$ cat src/rtl/ir_packet_scheduler.sv
// IR packet scheduler: decides when the IR transmitter sends a packet and which command it
// carries. Packets are sent on a fixed period, and immediately when the bus command changes.
// A watchdog forces a no-motion command when the bus stops writing.
module ir_packet_scheduler #(
    parameter int unsigned PERIOD_CYC      = 10000000,
    parameter int unsigned SEND_WINDOW_CYC = 1400000,
    parameter int unsigned GUARD_CYC       = 50000,
    parameter int unsigned STALE_PACKETS   = 20
) (
    input  logic        CLK,
    input  logic        RESET,
    input  logic        ENABLE,
    input  logic        BUS_CMD_WE,
    input  logic [3:0]  BUS_CMD,
    input  logic        MANUAL_EN,
    input  logic [3:0]  MANUAL_CMD,
    output logic [3:0]  COMMAND,
    output logic        SEND_PACKET,
    output logic        BUSY,
    output logic        CMD_STALE,
    output logic [15:0] PACKET_COUNT
);

    // A period shorter than one full packet would starve or overlap packets.
    if (PERIOD_CYC <= SEND_WINDOW_CYC + GUARD_CYC + 2) begin : g_bad_period
        $error("ir_packet_scheduler: PERIOD_CYC must exceed SEND_WINDOW_CYC + GUARD_CYC + 2");
    end

    typedef enum logic [1:0] {StIdle, StSetup, StSend, StGuard} state_e;

    state_e      state_q, state_d;
    logic [31:0] phase_q, phase_d;
    logic [31:0] timer_q;
    logic [31:0] stale_q;
    logic        pending_q;
    logic [3:0]  bus_cmd_q;
    logic [3:0]  cmd_q;
    logic [15:0] packet_count_q;
    logic        send_q;
    logic        busy_q;

    logic        tick;
    logic        urgent;
    logic        go;
    logic        enter_send;
    logic [3:0]  sel;

    assign tick       = (timer_q == PERIOD_CYC - 1);
    assign CMD_STALE  = (stale_q == STALE_PACKETS);
    assign sel        = MANUAL_EN ? MANUAL_CMD : (CMD_STALE ? 4'b0000 : bus_cmd_q);
    // Only a changed bus value on the active source warrants an immediate resend.
    assign urgent     = BUS_CMD_WE && (BUS_CMD != bus_cmd_q) && !MANUAL_EN;
    assign go         = (state_q == StIdle) && pending_q && ENABLE;
    assign enter_send = (state_q == StSetup);

    assign COMMAND      = cmd_q;
    assign SEND_PACKET  = send_q;
    assign BUSY         = busy_q;
    assign PACKET_COUNT = packet_count_q;

    // Next-state logic: SETUP is one cycle, SEND and GUARD run for fixed cycle counts.
    always_comb begin
        state_d = state_q;
        phase_d = phase_q;
        case (state_q)
            StIdle: begin
                if (go) state_d = StSetup;
            end
            StSetup: begin
                state_d = StSend;
                phase_d = '0;
            end
            StSend: begin
                if (phase_q == SEND_WINDOW_CYC - 1) begin
                    state_d = StGuard;
                    phase_d = '0;
                end else begin
                    phase_d = phase_q + 32'd1;
                end
            end
            StGuard: begin
                if (phase_q == GUARD_CYC - 1) begin
                    state_d = StIdle;
                    phase_d = '0;
                end else begin
                    phase_d = phase_q + 32'd1;
                end
            end
            default: begin
                state_d = StIdle;
                phase_d = '0;
            end
        endcase
    end

    // State register; envelope and busy are registered from the next state so they are glitch-free.
    always_ff @(posedge CLK) begin
        if (RESET) begin
            state_q <= StIdle;
            phase_q <= '0;
            send_q  <= 1'b0;
            busy_q  <= 1'b0;
        end else begin
            state_q <= state_d;
            phase_q <= phase_d;
            send_q  <= (state_d == StSend);
            busy_q  <= (state_d != StIdle);
        end
    end

    // Free-running period timer, parked at zero while disabled.
    always_ff @(posedge CLK) begin
        if (RESET || !ENABLE) begin
            timer_q <= '0;
        end else if (tick) begin
            timer_q <= '0;
        end else begin
            timer_q <= timer_q + 32'd1;
        end
    end

    // Single-bit request flag; a new request on the launch edge is kept for the next packet.
    always_ff @(posedge CLK) begin
        if (RESET || !ENABLE) begin
            pending_q <= 1'b0;
        end else if (tick || urgent) begin
            pending_q <= 1'b1;
        end else if (go) begin
            pending_q <= 1'b0;
        end
    end

    // Bus command register and watchdog; a write beats a simultaneous packet start.
    always_ff @(posedge CLK) begin
        if (RESET) begin
            bus_cmd_q <= '0;
            stale_q   <= '0;
        end else if (BUS_CMD_WE) begin
            bus_cmd_q <= BUS_CMD;
            stale_q   <= '0;
        end else if (enter_send && (stale_q != STALE_PACKETS)) begin
            stale_q   <= stale_q + 32'd1;
        end
    end

    // Command is captured on launch so it is stable for a full cycle before the envelope rises.
    always_ff @(posedge CLK) begin
        if (RESET) begin
            cmd_q <= '0;
        end else if (go) begin
            cmd_q <= sel;
        end
    end

    // Packet counter, bumped as each packet enters SEND.
    always_ff @(posedge CLK) begin
        if (RESET) begin
            packet_count_q <= '0;
        end else if (enter_send) begin
            packet_count_q <= packet_count_q + 16'd1;
        end
    end

endmodule

$ cat config.mk
export PLATFORM = asap7
export DESIGN_NAME = ir_packet_scheduler
export DESIGN_NICKNAME = d
export VERILOG_FILES = /design/src/rtl/ir_packet_scheduler.sv
export SDC_FILE = /design/constraint.sdc
export NUM_CORES = 1
export LEC_CHECK = 0
export ABC_AREA = 1
export BUFFER_PORTS_ARGS = -buffer_cell BUFx2_ASAP7_75t_R
export CAP_MARGIN = 20
export CORE_MARGIN = 2.5
export CORE_UTILIZATION = 65
export CORNER = TC
export CTS_BUF_LIST = BUFx2_ASAP7_75t_R BUFx4_ASAP7_75t_R BUFx8_ASAP7_75t_R
export CTS_CLUSTER_SIZE = 10
export DETAILED_ROUTE_END_ITERATION = 10
export PLACE_DENSITY = 0.92
export SLEW_MARGIN = 20
export SYNTH_ARGS = -nofsm -noshare
export SYNTH_HDL_FRONTEND = slang
export SYNTH_SLANG_ARGS = --single-unit
$ cat constraint.sdc
# times in ps, capacitances in fF
create_clock -name CLK -period 560 [get_ports CLK]
set_clock_uncertainty 20 [all_clocks]
set_input_delay 56 -clock CLK [delete_from_list [all_inputs] [get_ports CLK]]
set_output_delay 56 -clock CLK [all_outputs]
set_load 2 [all_outputs]
==> impl_results.md, run 1 <==
* Sequential Area at 36.45 sq um
* Hold_ws at 10.27 ps
* Clock Path Buffers at 2
* Routed WL at 1889 microns
* DP Area at 112.3 sq um
* Int Power at 0.0004227 W
* Final worst path period share at 73.22%
* Initial Utilization at 66.47%
* WL per Instance at 1.785 microns
* Area of the multi-input gates at 63.28 sq um
* Clock share of power at 46.0%
* Global-route wire length before repair at 3132 microns
* Max-slew violation count at 0
* Worst hold path type: primary input to flop
* Grt ovf at 0
* Combinational Power Share at 4.2%
* DP HPWL at 1398 microns
* Final Hold Vio Count at 0
* GR Util All Layers at 7.255%
* Fill count at 786
* Final Net Count at 965
* Final setup vio count at 0
* Via density at 6.987
* Dominant synthesized flop cell: DFFHQNx1
* Number of diodes at 0
* Worst VDD drop at 0.001907 V
* Mapped Nets at 919
* Slowest stage delay, CP at 68 ps
* Number of global-route vias before repair at 6,897
* DIE WIDTH at 17.91 microns
* Final Cell Area at 117.7 sq um
* Drt first pass iters at 4
* Critical path peak fanout at 14
* Flops & latches, synth at 125
* Latest clock arrival within the worst-skew pair at 79 ps
* Req. time, crit path at 604 ps
* Max-cap viol count at 0
* RePlAce Congestion at 0.5568
* RSZ-0062 raised after global routing: false
* Yosys cell types at 39
* Clock root buffer: BUFx4
* Psw at 0.0001151 W
* Seq pwr share at 49.8%
* Post-CTS Resized at 0
* CP Launch Type: flop
* Port-buffer cells at 35
* Area growth from synthesis to layout at 8.554%
* Number of remaining DRC errors at 0
* Postcts setup bufs at 0
* CTS tree: built
* Worst slew margin at 44.14%
* Clk pin slew, worst setup/hold paths at 16 ps
* Cell area after synthesis at 108.4 sq um
* Final min period at 410.0 ps
* Asr flop ratio synth at 0%
* Die area at 320.9 sq um
* Clock net sink count at 125
* FMAX at 2439 MHz
* # IOs at 36
* Iteration-0 DRC Markers at 146
* Largest net degree at the start of global routing at 29
* Critical-path top delay cell: AOI21x1
* Post-Syn Area per Cell at 0.1196 sq um
* Share of cells above drive strength 1 at 22.41%
* Switching Share at 21.39%
* Crit path cell chain: INVx3, NOR2x2, INVx1, AOI21x1, BUFx6f, INVx4, OR3x1, AND2x2, NOR2x2
* Worst EP arrival at 454 ps
* CP top delay family: buffers and inverters
* Worst Path Buf+Inv at 4
* PnR Total Power at 0.0005379 W
* H-tree depth at 4
* Crit. End Element: flop
* Die Y at 17.91 microns
* Pleak at 105.1 nW
* Pin slew with the least headroom to its limit at 178.7 ps
* Yosys warning count at 1
* CTS Buf Count at 17
* Crit path top cell by count: NOR2x2
* Outcome: finished clean
* Vias at 7,392
* Power Dens Cells at 4571 nW/um^2
* Std cell rows at 47
* Core area at 163.1 sq um
* Total Neg Setup Slack at 0 ps
* Final ANT Viol Nets at 0
* Post-synthesis sequential area ratio at 33.62%
* Post-Syn Instances at 906
* Crit Path Category: flop to flop
* Hold buffers post-CTS at 6
## synth_stat cells, types with 7 or more instances
cell	n	share of area [%]
NAND2x1	101	8.2
DFFHQNx1	125	34
NOR3x1	8	1.2
BUFx2	16	1.1
NAND3x1	11	1.6
OAI21x1	41	4.4
AND2x2	40	3.2
XOR2x2	20	3.0
AO21x1	44	3.6
NOR2x2	13	1.7
OR4x1	11	1.0
NOR2x1	97	7.8
AND4x1	27	2.5
OR3x1	13	1.0
NAND2x2	7	0.94
AOI21x1	51	5.5
AND3x1	67	5.4
INVx1	142	5.7
OA21x2	28	2.6
## flip-flops by register name (all words and copies together) (netlist names)
name / count
BUSY: 1
COMMAND: 4
PACKET_COUNT: 16
SEND_PACKET: 1
bus_cmd_q: 4
pending_q: 1
phase_q: 32
stale_q: 32
state_q: 2
timer_q: 32
## stage by stage
step	setup slack [ps]	util [%]	instances
6_report	150.0	72.15	1058
5_1_grt	132.2	72.15	1058
4_1_cts	153.5	71.97	1054
3_5_place_dp	151.6	68.87	1017
3_3_place_gp	118.9	68.60	1014
2_1_floorplan	240.7	-	906
## cell type report
type	instances	share of cell area [%]
Clock inverter	5	0.2974
Sequential cell	125	30.98
Timing Repair Buffer	51	3.382
Tap cell	94	2.329
Clock buffer	26	3.630
Inverter	148	5.613
Multi-Input combinational cell	609	53.77
## metal layers
layer	wire length (microns)	GRT usage [%]	vias up	share of wire, %
M7	0	0	-	0
M6	0	0	0	0
M5	32	1.538	0	1.7
M4	166	2.360	39	8.8
M3	956	14.85	360	51
M2	734	16.26	3963	39
M1	-	-	3030	-
## power groups by stage
| stage | combinational [W] | clock [W] | sequential, W |
|---|---|---|---|
| after floorplan | 0.0000176 | 0 | 0.000276 |
| final | 0.0000227 | 0.000247 | 0.000268 |
| after detailed placement | 0.0000214 | 0 | 0.000276 |
| after global placement | 0.0000206 | 0 | 0.000276 |
| after global routing | 0.0000239 | 0.000257 | 0.000267 |
| after CTS | 0.0000223 | 0.000247 | 0.000268 |
## placed cells by master, fill, tap and decap left out, types with 4 or more instances in the layout
cell,n
NAND2x2,7
NAND3x1,11
AOI21x1,51
DFFHQNx1,125
BUFx8,23
AND3x1,67
OR4x1,11
NAND2x1,101
NAND3x2,4
OAI21x1,41
XOR2x2,20
INVx2,6
INVx1,142
NOR2x2,13
XNOR2x2,5
AND4x1,27
AND2x2,40
NOR2x1,97
BUFx2,47
NOR3x1,8
AO21x1,44
OR3x1,13
OA21x2,28
## path summary, 6_finish.rpt
path                            cells after the start                        end              startpoint  slack, ps
worst max register to register                      9   stale_q[12]$_SDFFE_PP0P_   state_q[1]$_SDFF_PP0_        150
worst max-delay path                                9   stale_q[12]$_SDFFE_PP0P_   state_q[1]$_SDFF_PP0_        150
worst min-delay path                                3  bus_cmd_q[1]$_SDFFE_PP0P_              BUS_CMD_WE         10
worst min register to register                      1     timer_q[26]$_SDFF_PP0_  timer_q[26]$_SDFF_PP0_         39
## worst register-to-register path, delay by kind of cell (launching register included)
| kind | cells | stage delay [ps] |
|---|---|---|
| AOI/OAI and AO/OA | 1 | 69 |
| buffers and inverters | 4 | 125 |
| DFF | 1 | 61 |
| and+or+nand+nor | 4 | 120 |
## kinds of logic after synthesis
family | Yosys count | synth area share [%]
compound gates | 172 | 17.16
flops | 125 | 33.62
xor+xnor | 25 | 3.699
buf+inv | 172 | 8.003
simple gates | 412 | 37.51
(Power assumes the default switching activity.)
==> inputs of run 2 (changes only) <==
--- a/config.mk
+++ b/config.mk
@@ -5,16 +5,16 @@
 export SDC_FILE = /design/constraint.sdc
 export NUM_CORES = 1
 export LEC_CHECK = 0
-export ABC_AREA = 1
+export ABC_AREA = 0
 export BUFFER_PORTS_ARGS = -buffer_cell BUFx2_ASAP7_75t_R
 export CAP_MARGIN = 20
 export CORE_MARGIN = 2.5
-export CORE_UTILIZATION = 65
+export CORE_UTILIZATION = 63
 export CORNER = TC
 export CTS_BUF_LIST = BUFx2_ASAP7_75t_R BUFx4_ASAP7_75t_R BUFx8_ASAP7_75t_R
 export CTS_CLUSTER_SIZE = 10
 export DETAILED_ROUTE_END_ITERATION = 10
-export PLACE_DENSITY = 0.92
+export PLACE_DENSITY = 0.9
 export SLEW_MARGIN = 20
 export SYNTH_ARGS = -nofsm -noshare
 export SYNTH_HDL_FRONTEND = slang
==> constraint.sdc (replaced) <==
# times in ps, capacitances in fF
create_clock -name CLK -period 420 [get_ports CLK]
set_clock_uncertainty 20 [all_clocks]
set_input_delay 42 -clock CLK [delete_from_list [all_inputs] [get_ports CLK]]
set_output_delay 42 -clock CLK [all_outputs]
set_load 2 [all_outputs]
==> run 2 against run 1 <==
Net effect:
- non-clock buffer count is 38 higher
- total power is 27% higher
- highest routed layer unchanged
- worst hold slack worse by 2.8 ps
- flip-flop and latch count stayed put
- via count is 16% lower
==> impl_results.md, run 2 <==
* Worst VDD drop at 0.002543 V (+33%)
* Final min period at 409.4 ps (-0.6101 ps)
* Post-Syn Area per Cell at 0.1315 sq um (+9.9%)
* Number of diodes at 0 (unchanged)
* Req. time, crit path at 465 ps (-140 ps)
* WL per Instance at 1.920 microns (+7.5%)
* Int Power at 0.0005215 W (+23%)
* Switching Share at 23.70% (+2.3 points)
* Area contributors post-synth: DFFHQNx1 (42%), AND3x1 (7.7%), OR3x1 (5.9%)
* Final core utilization at 74.16% (+2.0 points)
* Cell area after synthesis at 86.53 sq um (-20%)
* Power Dens Cells at 6969 nW/um^2 (+52%)
* Final Hold Vio Count at 0 (unchanged)
* Total Neg Setup Slack at 0 ps (unchanged)
* Post-synthesis sequential area ratio at 42.12% (+8.5 points)
* Combinational Power Share at 3.7% (-0.5 points)
* Count leader, synth: DFFHQNx1
* Critical R2R Launch: stale_q[3]$_SDFFE_PP0P_
* RePlAce Congestion at 0.5360 (-3.7%)
* Largest net degree at the start of global routing at 32 (+10%)
* Dominant synthesized flop cell: DFFHQNx1
* Dominant cell type by area after synthesis: DFFHQNx1
* Clock Path Buffers at 2 (unchanged)
* Asr flop ratio synth at 0% (unchanged)
* Routed WL at 1611 microns (-15%)
* Most common cell after layout, fill and taps aside: DFFHQNx1
* Latest clock arrival within the worst-skew pair at 79 ps (about the same)
* CTS Buf Count at 17 (unchanged)
* Final Net Count at 755 (-22%)
* RSZ-0062 raised after global routing: false
* Seq pwr share at 52.2% (+2.4 points)
* Die Y at 16.72 microns (-6.7%)
* Clock share of power at 44.1% (-1.9 points)
* Outcome: finished clean
* Final setup vio count at 0 (unchanged)
* Global-route wire length before repair at 2688 microns (-14%)
* Die area at 279.5 sq um (-13%)
* CP Launch Type: flop
* Synth top area share at 42.12% (+8.5 points)
* Number of global-route vias before repair at 5,971 (-13%)
* Worst hold path type: primary input to flop
* PnR Total Power at 0.0006836 W (+27%)
* Initial Utilization at 65.42% (-1.0 points)
* Worst setup startpoint: stale_q[3]$_SDFFE_PP0P_
* H-tree depth at 4 (unchanged)
* Final ANT Viol Nets at 0 (unchanged)
* # IOs at 36 (unchanged)
* Psw at 0.0001620 W (+41%)
* Worst slew margin at 68.88% (+25 points)
* Hold path startpoint: BUS_CMD_WE
* Grt ovf at 0 (unchanged)
* Yosys cell types at 25 (-36%)
* Pin slew with the least headroom to its limit at 99.59 ps (-79.15 ps)
* DIE WIDTH at 16.72 microns (-6.7%)
* Clock root buffer: BUFx4
* Area growth from synthesis to layout at 13.36%
* Iteration-0 DRC Markers at 160 (+9.6%)
* Max-cap viol count at 0 (unchanged)
* Max-slew violation count at 0 (unchanged)
* Crit path cell chain: OR4x1, OR4x1, OR5x1, OR4x1, OR4x1, BUFx3, OAI21x1, OA211x2
* Flops & latches, synth at 125 (unchanged)
* Critical path peak fanout at 5 (-9)
* Yosys warning count at 1 (unchanged)
* Port-buffer cells at 35 (unchanged)
* Slowest stage delay, CP at 56 ps (-12 ps)
* Number of remaining DRC errors at 0 (unchanged)
* CTS tree: built
* Fill count at 581 (-26%)
* Final worst path period share at 97.48% (+24 points)
* Share of cells above drive strength 1 at 30.73% (+8.3 points)
* DP HPWL at 1146 microns (-18%)
* Post-Syn Instances at 658 (-27%)
* GR Util All Layers at 7.075% (-0.18 points)
* Vias at 6,187 (-16%)
* Post-synth top cells: DFFHQNx1 (125), AND3x1 (76), INVx1 (60), OR3x1 (58), NAND2x1 (51)
* Clock net sink count at 125 (unchanged)
* Pleak at 95.68 nW (-8.9%)
* Critical-path top delay cell: OR4x1
* Post-CTS Resized at 0 (unchanged)
* Crit path top cell by count: OR4x1
* Via density at 7.374 (+5.5%)
* Most frequent cells in the layout: DFFHQNx1 (125), AND3x1 (76), BUFx2 (63)
* FMAX at 2442 MHz (+0.15%)
* Worst Path Buf+Inv at 1 (-3)
* Core area at 132.3 sq um (-19%)
* Mapped Nets at 671 (-27%)
* Drt first pass iters at 4 (unchanged)
* Top flop regs: phase_q: 32 flops, stale_q: 32 flops, timer_q: 32 flops
* Worst EP arrival at 454 ps (about the same)
* Crit Path Category: flop to flop
* CP top delay family: simple AND/OR/NAND/NOR gates
* Std cell rows at 42 (-11%)
* Crit. End Element: flop
* Clk pin slew, worst setup/hold paths at 17 ps (about the same)
[run 2: final timing paths]
check / depth (start not counted) / slack (ps) / to
worst max register to register: 8 / 11 / stale_q[24]$_SDFFE_PP0P_
worst min register to register: 1 / 43 / stale_q[28]$_SDFFE_PP0P_
worst min-delay path: 6 / 7 / stale_q[25]$_SDFFE_PP0P_
worst max-delay path: 8 / 11 / stale_q[24]$_SDFFE_PP0P_
[run 2: area by class of cell]
| type | instances | area, sq um | share of cell area, % |
|---|---|---|---|
| Sequential cell | 125 | 36.45 | 37.16 |
| Multi-Input combinational cell | 449 | 45.48 | 46.36 |
| Clock buffer | 18 | 3.076 | 3.136 |
| Inverter | 60 | 2.624 | 2.675 |
| Clock inverter | 14 | 1.152 | 1.174 |
| Timing Repair Buffer | 89 | 6.867 | 7.001 |
| Tap cell | 84 | 2.449 | 2.497 |
[run 2: power by group through the flow]
stage	Clock, W	Sequential [W]	Combinational (W)
final	0.000302	0.000357	0.0000253
after global routing	0.000316	0.000356	0.0000263
after global placement	0	0.000369	0.0000210
after floorplan	0	0.000369	0.0000164
after detailed placement	0	0.000369	0.0000214
after CTS	0.000304	0.000357	0.0000250
[run 2: timing repair]
item | 4_1_cts | 5_1_grt
setup buffers | 0 | 0
hold endpoints to repair | 24 | 0
hold buffers | 28 | 0
[run 2: kinds of logic (layout without fill, tap and decap cells)]
| family | Yosys count | after routing | synth area share (%) |
|---|---|---|---|
| AO/OA/AOI/OAI | 80 | 80 | 10.58 |
| flip-flops | 125 | 125 | 42.12 |
| buffers and inverters | 84 | 181 | 5.324 |
| AND/OR/NAND/NOR | 335 | 335 | 35.67 |
| XOR/XNOR | 34 | 34 | 6.302 |
[run 2: worst min-delay path, stage by stage]
cell and delay, ps:
BUFx2 13, BUFx2 22, OR3x1 17, INVx1 8, OAI21x1 7, NAND2x1 8
[run 2: metrics by stage]
step,cells,setup slack (ps),instance area (sq um),hold WS [ps]
after detailed placement,779,13.45,91.82,38.81
after global routing,839,3.437,98.09,6.305
after CTS,839,14.92,98.09,5.214
after global placement,779,24.43,91.82,38.40
after floorplan,658,0.8067,86.53,36.20
final,839,10.57,98.09,7.487
[run 2: metal layers]
layer	GRT usage [%]	vias to the layer above	routed length [microns]
M1	-	2489	-
M2	14.49	3333	591
M3	15.60	324	867
M4	2.161	41	116
M5	1.722	0	35
M6	0	0	0
M7	0	-	0
